### src/rtl/cu_pkg.sv
// Shared types and constants for the control-unit instruction-fetch stage.
package cu_pkg;
  typedef enum logic [1:0] {IDLE, REQ, FAULT} if_state_t;

  localparam logic [31:0] NOP_INSTR     = 32'h0000_0013;
  localparam logic [1:0]  PC_ALIGN_MASK = 2'b11;
endpackage

### src/rtl/cu_if_timeout.sv
// Request-wait counter: counts cycles spent waiting for imem_ack and flags
// the cycle in which the wait budget is used up.
module cu_if_timeout #(
  parameter int unsigned LIMIT = 16
) (
  input  logic clk,
  input  logic rst_n,
  input  logic clear,
  input  logic en,
  output logic expired
);
  localparam logic [7:0] LAST = 8'(LIMIT - 1);

  logic [7:0] cnt_q;

  always_ff @(posedge clk or negedge rst_n) begin
    if (!rst_n) begin
      cnt_q <= 8'd0;
    end else if (clear) begin
      cnt_q <= 8'd0;
    end else if (en) begin
      cnt_q <= cnt_q + 8'd1;
    end
  end

  // High during the LIMIT-th waiting cycle; the edge closing it would be one too many.
  assign expired = en && (cnt_q == LAST);
endmodule

### src/rtl/cu_if_fetch.sv
// Instruction-fetch stage: owns the PC, fetches one word per fetch_start over
// a req/ack memory handshake and latches it into Cu_IR for decode.
module cu_if_fetch #(
  parameter logic [31:0] RESET_PC       = 32'h0000_0000,
  parameter int unsigned TIMEOUT_CYCLES = 16,
  parameter logic [31:0] NOP_INSTR      = cu_pkg::NOP_INSTR
) (
  input  logic        soc_clk,
  input  logic        IF_reset_n,
  input  logic        fetch_start,
  input  logic        pc_update_valid,
  input  logic [31:0] pc_next,
  input  logic        fault_clear,
  output logic        imem_req,
  output logic [31:0] imem_addr,
  input  logic [31:0] imem_rdata,
  input  logic        imem_ack,
  output logic [31:0] Cu_IR,
  output logic [31:0] pc_out,
  output logic        ir_valid,
  output logic        fetch_busy,
  output logic        fault_misaligned,
  output logic        fault_timeout
);
  import cu_pkg::*;

  // Handshake: imem_req is high for the whole REQ state with imem_addr held
  // at the PC; the access completes on the first rising edge where imem_ack
  // is high while imem_req is high. ack outside a request is ignored.

  if_state_t   state_q, state_d;
  logic [31:0] pc_q, pc_d, pc_eff;
  logic [31:0] pend_pc_q, pend_pc_d;
  logic        pend_valid_q, pend_valid_d;
  logic [31:0] ir_q, ir_d;
  logic        ir_valid_q, ir_valid_d;
  logic        mis_q, mis_d;
  logic        to_q, to_d;
  logic        expired;

  cu_if_timeout #(.LIMIT(TIMEOUT_CYCLES)) u_timeout (
    .clk    (soc_clk),
    .rst_n  (IF_reset_n),
    .clear  ((state_q != REQ) || imem_ack),
    .en     (state_q == REQ),
    .expired(expired)
  );

  always_comb begin
    state_d      = state_q;
    pc_d         = pc_q;
    pend_pc_d    = pend_pc_q;
    pend_valid_d = pend_valid_q;
    ir_d         = ir_q;
    ir_valid_d   = 1'b0;
    mis_d        = mis_q;
    to_d         = to_q;
    // A same-cycle update takes effect before the alignment check.
    pc_eff       = pc_update_valid ? pc_next : pc_q;
    case (state_q)
      IDLE: begin
        pc_d = pc_eff;
        if (fetch_start) begin
          if ((pc_eff[1:0] & PC_ALIGN_MASK) != 2'b00) begin
            state_d = FAULT;
            mis_d   = 1'b1;
          end else begin
            state_d = REQ;
          end
        end
      end
      REQ: begin
        if (pc_update_valid) begin
          pend_valid_d = 1'b1;
          pend_pc_d    = pc_next;
        end
        if (imem_ack) begin
          ir_d       = imem_rdata;
          ir_valid_d = 1'b1;
          state_d    = IDLE;
        end else if (expired) begin
          state_d = FAULT;
          to_d    = 1'b1;
        end
        // Deferred PC update lands on the leaving edge so imem_addr stays put.
        if (state_d != REQ) begin
          if (pc_update_valid) begin
            pc_d = pc_next;
          end else if (pend_valid_q) begin
            pc_d = pend_pc_q;
          end
          pend_valid_d = 1'b0;
        end
      end
      FAULT: begin
        pc_d = pc_eff;
        if (fault_clear) begin
          state_d = IDLE;
          mis_d   = 1'b0;
          to_d    = 1'b0;
        end
      end
      default: state_d = IDLE;
    endcase
  end

  always_ff @(posedge soc_clk or negedge IF_reset_n) begin
    if (!IF_reset_n) begin
      state_q      <= IDLE;
      pc_q         <= RESET_PC;
      pend_pc_q    <= 32'h0;
      pend_valid_q <= 1'b0;
      ir_q         <= NOP_INSTR;
      ir_valid_q   <= 1'b0;
      mis_q        <= 1'b0;
      to_q         <= 1'b0;
    end else begin
      state_q      <= state_d;
      pc_q         <= pc_d;
      pend_pc_q    <= pend_pc_d;
      pend_valid_q <= pend_valid_d;
      ir_q         <= ir_d;
      ir_valid_q   <= ir_valid_d;
      mis_q        <= mis_d;
      to_q         <= to_d;
    end
  end

  assign imem_req         = (state_q == REQ);
  assign fetch_busy       = (state_q == REQ);
  assign imem_addr        = pc_q;
  assign pc_out           = pc_q;
  assign Cu_IR            = ir_q;
  assign ir_valid         = ir_valid_q;
  assign fault_misaligned = mis_q;
  assign fault_timeout    = to_q;
endmodule

### config.mk
export PLATFORM = asap7
export DESIGN_NAME = cu_if_fetch
export DESIGN_NICKNAME = d
export VERILOG_FILES = /design/src/rtl/cu_pkg.sv /design/src/rtl/cu_if_timeout.sv /design/src/rtl/cu_if_fetch.sv
export SDC_FILE = /design/constraint.sdc
export NUM_CORES = 1
export LEC_CHECK = 0
export BUFFER_PORTS_ARGS = -buffer_cell BUFx2_ASAP7_75t_R
export CORE_MARGIN = 2
export CORE_UTILIZATION = 45
export CORNER = BC
export CTS_CLUSTER_SIZE = 25
export DETAILED_ROUTE_END_ITERATION = 8
export GPL_TIMING_DRIVEN = 0
export PLACE_DENSITY = 0.79
export SYNTH_ARGS = -nofsm -noshare
export SYNTH_HDL_FRONTEND = slang
export SYNTH_SLANG_ARGS = --single-unit
### constraint.sdc
# times in ps, capacitances in fF
create_clock -name soc_clk -period 190 [get_ports soc_clk]
set_clock_uncertainty 10 [all_clocks]
set_input_delay 0 -clock soc_clk [delete_from_list [all_inputs] [get_ports soc_clk]]
set_output_delay 0 -clock soc_clk [all_outputs]
set_load 5 [all_outputs]
==> results.yml, run 1 <==
synth:
  async_reset_ff_frac: 1.00
  synth_area_leaders: "DFFASRHQNx1, AO21x1, NOR2x1, AO221x1, BUFx2"
  synth_xor_area_frac: 0.00623
  synthTopCellsByCount: "DFFASRHQNx1, INVx1, AO21x1"
  ys_warn_count: 1
  synthFlopType: "DFFASRHQNx1"
  yosys.area_share.simple: 0.146
  synth_comb_area_leader: "compound AO/OA/AOI/OAI gates"
  syn_area_um2: 77.2
  synth_cell_types: 25
  synthAdderAreaFrac: 0
  synth_top_cell_area_share: 0.540
  synth_cells: 525
  synth_area_per_cell_um2: 0.147
  ys_seq_area_frac: 0.540
  synth_top_area_cell: "DFFASRHQNx1"
  synth_compound_area_frac: 0.200
  ys_seq_elements: 110
  synth_most_common_cell: "DFFASRHQNx1"
routing:
  maxUsedRoutingLayer: "M5"
  antenna_left: 0
  routed_wl_um: 2390
  detail_route.wl_per_cell_um: 1.92
  num_vias: 7569
  wl_m2_um: 704
  wl_m4_um: 253
  vias_per_cell: 6.07
  first_pass_iters: 5
  wl_m3_um: 1260
  drc: 0
  drtIter0Drc: 196
global_route:
  overflow: 0
  grt_max_degree: 58
  grt_pass1_wl_um: 3170
  grt_pass1_vias: 6254
  grtUsageTotal: 0.0844
clocking:
  clock_latency_ps: 50
  cts_tree: "done"
  clock_path_buffers: 2
  clock_sinks: 110
  path_clk_slew_ps: 22
  cts_root_buf: "BUFx4"
  cts_buffers: 9
  htree_num_levels: 3
setup_path:
  crit_path_end_kind: "flop"
  start_kind: "flop"
  required_ps: 227
  path_class: "reg -> reg"
  worstPathCellList: "OR4x2 -> OR3x2 -> AO21x2 -> BUFx6f -> AO221x1 -> OA21x2"
  max_stage_delay_ps: 47
  worst-path-buf-inv: 1
  arrival_ps: 247
  cp_max_fo: 10
  crit_family: "simple AND/OR/NAND/NOR gates"
  crit_slowest_cell: "DFFASRHQNx1"
power_and_ir_drop:
  finalPower_w: 0.00493
  powerDensity_mw_per_mm2: 39300
  power_leakage_nw: 62.5
  peakVddDrop_v: 0.0103
timing:
  slew-limit-headroom: 0.422
  rsz0062_at_grt: "true"
  post-route-period-util: 1.10
  setup_slack_ps: -19.9
  finalHoldViolations: 0
  tns_ps: -603
  tightestPinTransition_ps: 185
  drv_slew: 0
  setup_violations: 49
  fmax_mhz: 4760
  period_minus_slack_ps: 210
  whs_ps: 1.46
final_layout:
  multi_input_area_um2: 28.3
  n_antenna_cell: 0
  syn_to_final_growth_pct: 62.9
  final_core_util: 0.761
  drive_gt1_frac: 0.583
  nets: 1217
  seq_area_um2: 41.7
  num-fill-cells: 733
floorplanning:
  core_area_um2: 165
  die_area_um2: 292
  start_util: 0.467
  die_w_um: 17.1
  num_rows: 47
  io_pins: 171
  dieHeight_um: 17.1
place:
  io_buffers: 170
  gp_congestion: 0.562
  dp_hpwl_um: 1390
run:
  max_cap_violations: 0
outcome:
  status: "finished, violations left"
  violations: "negative setup slack"
hold_path:
  hold_class: "in -> reg"
per-stage QoR:
step                      cell area [um2]  worst slack, ps  std cells
after global placement               97.1            -37.8        898
after global routing                  126            -25.8       1246
after floorplan                      82.0            -25.3        634
after CTS                             114            -16.8       1113
after detailed placement             97.5            -38.4        899
final                                 126            -19.9       1246
logic make-up (layout without fill, tap and decap cells):
family,Yosys count,in the layout
other cells,1,110
flops,110,110
compound gates,144,144
xor+xnor,3,3
buf+inv,140,658
simple gates,127,127
flip-flops by register name, indices dropped and copies added (netlist names):
name and count:
ir_valid 1, fault_timeout 1, Cu_IR 32, u_timeout.cnt_q 8, pend_valid_q 1, fault_misaligned 1, pend_pc_q 32, state_q 2
imem_addr 32
per-layer routing:
layer / track usage / vias to the layer above
M7: 0 / -
M6: 0 / 0
M5: 0.0385 / 0
M4: 0.0207 / 156
M3: 0.180 / 645
M2: 0.171 / 3961
M1: - / 2807
report_power, final:
| part | total (W) | switching (W) | internal, W |
|---|---|---|---|
| clock network | 0.000440 | 0.000289 | 0.000151 |
| logic | 0.00289 | 0.00159 | 0.00131 |
| registers | 0.00160 | 0.000201 | 0.00140 |
| total | 0.00493 | 0.00208 | 0.00286 |
worst register-to-register path, stage delays in order, from the launching register on:
cell and delay, ps:
DFFASRHQNx1 47, OR4x2 38, OR3x2 30, AO21x2 25
BUFx6f 19, AO221x1 25, OA21x2 14
repair_timing:
item | 4_1_cts | 5_1_grt
endpoints found under the hold margin | 159 | 75
setup endpoints to repair | 97 | 91
cloned | 0 | 5
hold buffers | 186 | 114
pin swaps | 4 | 23
gates resized for setup | 23 | 42
setup buffers | 12 | 14
placed cells by master (no fill, tap or decap), types with 2 or more instances in the layout:
cell type	n
TIEHIx1	110
AO22x1	5
AND2x4	19
AND3x1	9
OR3x2	2
INVx1	73
OR2x2	3
INVx3	2
INVx4	4
AO21x1	64
OAI21x1	3
BUFx3	30
BUFx2	522
AO221x1	31
BUFx4	10
OR3x1	3
OR3x4	3
AO32x1	2
AOI21x1	2
XOR2x2	3
OA21x2	34
NAND2x1	7
AND2x2	20
DFFASRHQNx1	110
BUFx6f	13
NOR2x1	60
final timing paths:
kind                       cells past startpoint  slack [ps]          startpoint       endpoint
max in group asynchronous                      6         100          IF_reset_n      Cu_IR[18]
hold reg to reg                                1          32       fault_timeout  fault_timeout
min in group asynchronous                      7           7          IF_reset_n  pend_pc_q[10]
hold / removal                                 6           1         pc_next[23]  pend_pc_q[23]
setup reg to reg                               6         -20  u_timeout.cnt_q[3]  imem_addr[10]
setup / recovery                               6         -20  u_timeout.cnt_q[3]  imem_addr[10]
cell type report:
cell class                 instances  area share
inverter                          76      0.0277
buffer                            64      0.0442
clock inverter                     3     0.00197
timing repair buffer             501       0.299
multi-input combinational        274       0.225
tap                               94      0.0218
tie                              110      0.0383
clock buffer                      13     0.00963
timing repair inverter             1    0.000580
sequential                       110       0.332
No activity file was read; power rests on OpenSTA's default activity.
==> run 2: changes to the inputs <==
==> constraint.sdc (replaced) <==
# times in ps, capacitances in fF
create_clock -name soc_clk -period 175 [get_ports soc_clk]
set_clock_uncertainty 10 [all_clocks]
set_input_delay 0 -clock soc_clk [delete_from_list [all_inputs] [get_ports soc_clk]]
set_output_delay 0 -clock soc_clk [all_outputs]
set_load 5 [all_outputs]
==> run 2 against run 1 <==
- the flow still finishes with violations (negative setup slack)
- cell count increased by 0.24%
- clock power rose by 32%
- worst setup slack got worse by 17 ps
- count of clock-buffer cells in the layout unchanged
- maximum frequency decreased by 0.77%
- combinational power rose by 10%
- register-to-register slack worse by 17 ps
- sequential cell count did not move
- design area increased by 2.7%
- hold slack lost 0.060 ps
- wire length is 8.2% higher
- largest cell class unchanged
- largest power group unchanged
==> results.yml, run 2 (same netlist as run 1, synthesis figures left out) <==
outcome:
  status: "finished, violations left"
  violations: "negative setup slack"
floorplanning:
  num_rows: 47
  core_area_um2: 165
  die_w_um: 17.1
  io_pins: 171
  dieHeight_um: 17.1
  die_area_um2: 292
  start_util: 0.467
timing:
  finalHoldViolations: 0
  post-route-period-util: 1.21
  fmax_mhz: 4730
  period_minus_slack_ps: 212
  slew-limit-headroom: 0.749
  tightestPinTransition_ps: 80.2
  rsz0062_at_grt: "true"
  setup_violations: 88
  drv_slew: 0
  setup_slack_ps: -36.5
clocking:
  clock_sinks: 110
  path_clk_slew_ps: 23
  cts_tree: "done"
  cts_root_buf: "BUFx4"
  clock_path_buffers: 2
  cts_buffers: 9
  htree_num_levels: 3
  clock_latency_ps: 50
place:
  dp_hpwl_um: 1420
  io_buffers: 170
  place_inst: 900
  gp_congestion: 0.565
power_and_ir_drop:
  peakVddDrop_v: 0.0123
  powerDensity_mw_per_mm2: 42800
  power_leakage_nw: 67.5
routing:
  num_vias: 7728
  drc: 0
  routed_wl_um: 2590
  detail_route.wl_per_cell_um: 2.07
  first_pass_iters: 5
  vias_per_cell: 6.19
  antenna_left: 0
  drtIter0Drc: 224
hold_path:
  min_to: "state_q[1]"
  holdPathStages: 7
  hold_class: "in -> reg"
  hp-start: "fault_clear"
setup_path:
  path_class: "reg -> reg"
  cp_max_fo: 10
  timing.rr.end: "imem_addr[3]"
  required_ps: 213
  rrSetupSlack_ps: -37
  start_kind: "flop"
  r2r-start: "u_timeout.cnt_q[3]"
  crit_path_end_kind: "flop"
  arrival_ps: 250
  ff2ff_path_depth: 6
global_route:
  overflow: 0
  grt_pass1_vias: 6585
  grt_pass1_wl_um: 3420
  grt_max_degree: 54
  grtUsageTotal: 0.0920
final_layout:
  layout_common_cells: "BUFx2, DFFASRHQNx1, TIEHIx1"
  fin_cells: 1249
  n_antenna_cell: 0
  nets: 1220
  final_common_cell: "BUFx2"
  drive_gt1_frac: 0.585
  syn_to_final_growth_pct: 67.2
  final_core_util: 0.781
  num-fill-cells: 670
run:
  max_cap_violations: 0
-- run 2: cell count changes in the layout (fill, tap and decap cells not counted), sizes merged --
cell  change
BUF       +4
INV       -1
-- run 2: per-layer routing --
layer	share of wire	wire length [um]	up-vias	track usage
M1	-	-	2813	-
M2	0.29	738	4078	0.183
M3	0.52	1360	663	0.199
M4	0.11	279	170	0.0204
M5	0.082	211	4	0.0438
M6	0	0	0	0
M7	0	0	-	0
-- run 2: worst max path at each step --
stage                  startpoint            end  slack [ps]  depth (start not counted)
2_1_floorplan  u_timeout.cnt_q[0]  imem_addr[10]         -40                          6
4_1_cts        u_timeout.cnt_q[3]   imem_addr[7]         -32                          6
3_5_place_dp   u_timeout.cnt_q[0]  imem_addr[11]         -54                          6
5_1_grt        u_timeout.cnt_q[2]  imem_addr[30]         -37                          6
6_report       u_timeout.cnt_q[3]   imem_addr[3]         -37                          6
3_3_place_gp   u_timeout.cnt_q[0]  imem_addr[15]         -54                          6
-- run 2: final cells by class --
cell class,instances,area (um2),area share
Sequential cell,110,41.7,0.323
Timing Repair Buffer,505,38.9,0.301
Multi-Input combinational cell,274,29.2,0.226
Buffer,64,6.33,0.0490
Tie cell,110,4.81,0.0373
Inverter,76,3.46,0.0268
Tap cell,94,2.74,0.0212
Clock buffer,13,1.69,0.0131
Clock inverter,3,0.262,0.00203
-- run 2: power by group --
part | internal, W | leakage [nW] | switching [W]
clock network | 0.000258 | 1.61 | 0.000323
registers | 0.00152 | 12.6 | 0.000229
logic | 0.00145 | 53.4 | 0.00174
-- run 2: what timing repair did --
item / CTS / global route
setup buffers: 24 / 7
setup endpoints to repair: 104 / 89
resized for setup: 73 / 32
pin swaps: 26 / 15
hold endpoints to repair: 216 / 69
hold buffers: 190 / 110
gates cloned: 5 / 0
-- run 2: worst max-delay path, stage by stage, from the launching register on --
cell and delay (ps):
DFFASRHQNx1 48, OR4x2 34, OR3x2 29, AO21x2 28, BUFx6f 19, AO221x1 24
OA21x2 13
-- run 2: per-stage QoR --
| step | TNS [ps] | cell area, um2 | hold slack (ps) | total power [W] | setup WS, ps |
|---|---|---|---|---|---|
| 4_1_cts | -1355 | 119 | -26.2 | 0.00535 | -31.7 |
| 2_1_floorplan | -1611 | 82.2 | -35.8 | 0.00380 | -40.3 |
| 5_1_grt | -2017 | 129 | -0.338 | 0.00568 | -37.4 |
| 6_report | -1795 | 129 | 1.40 | 0.00552 | -36.5 |
| 3_3_place_gp | -2809 | 97.3 | 6.18 | 0.00450 | -53.9 |
| 3_5_place_dp | -2799 | 98.0 | -5.23 | 0.00453 | -54.3 |
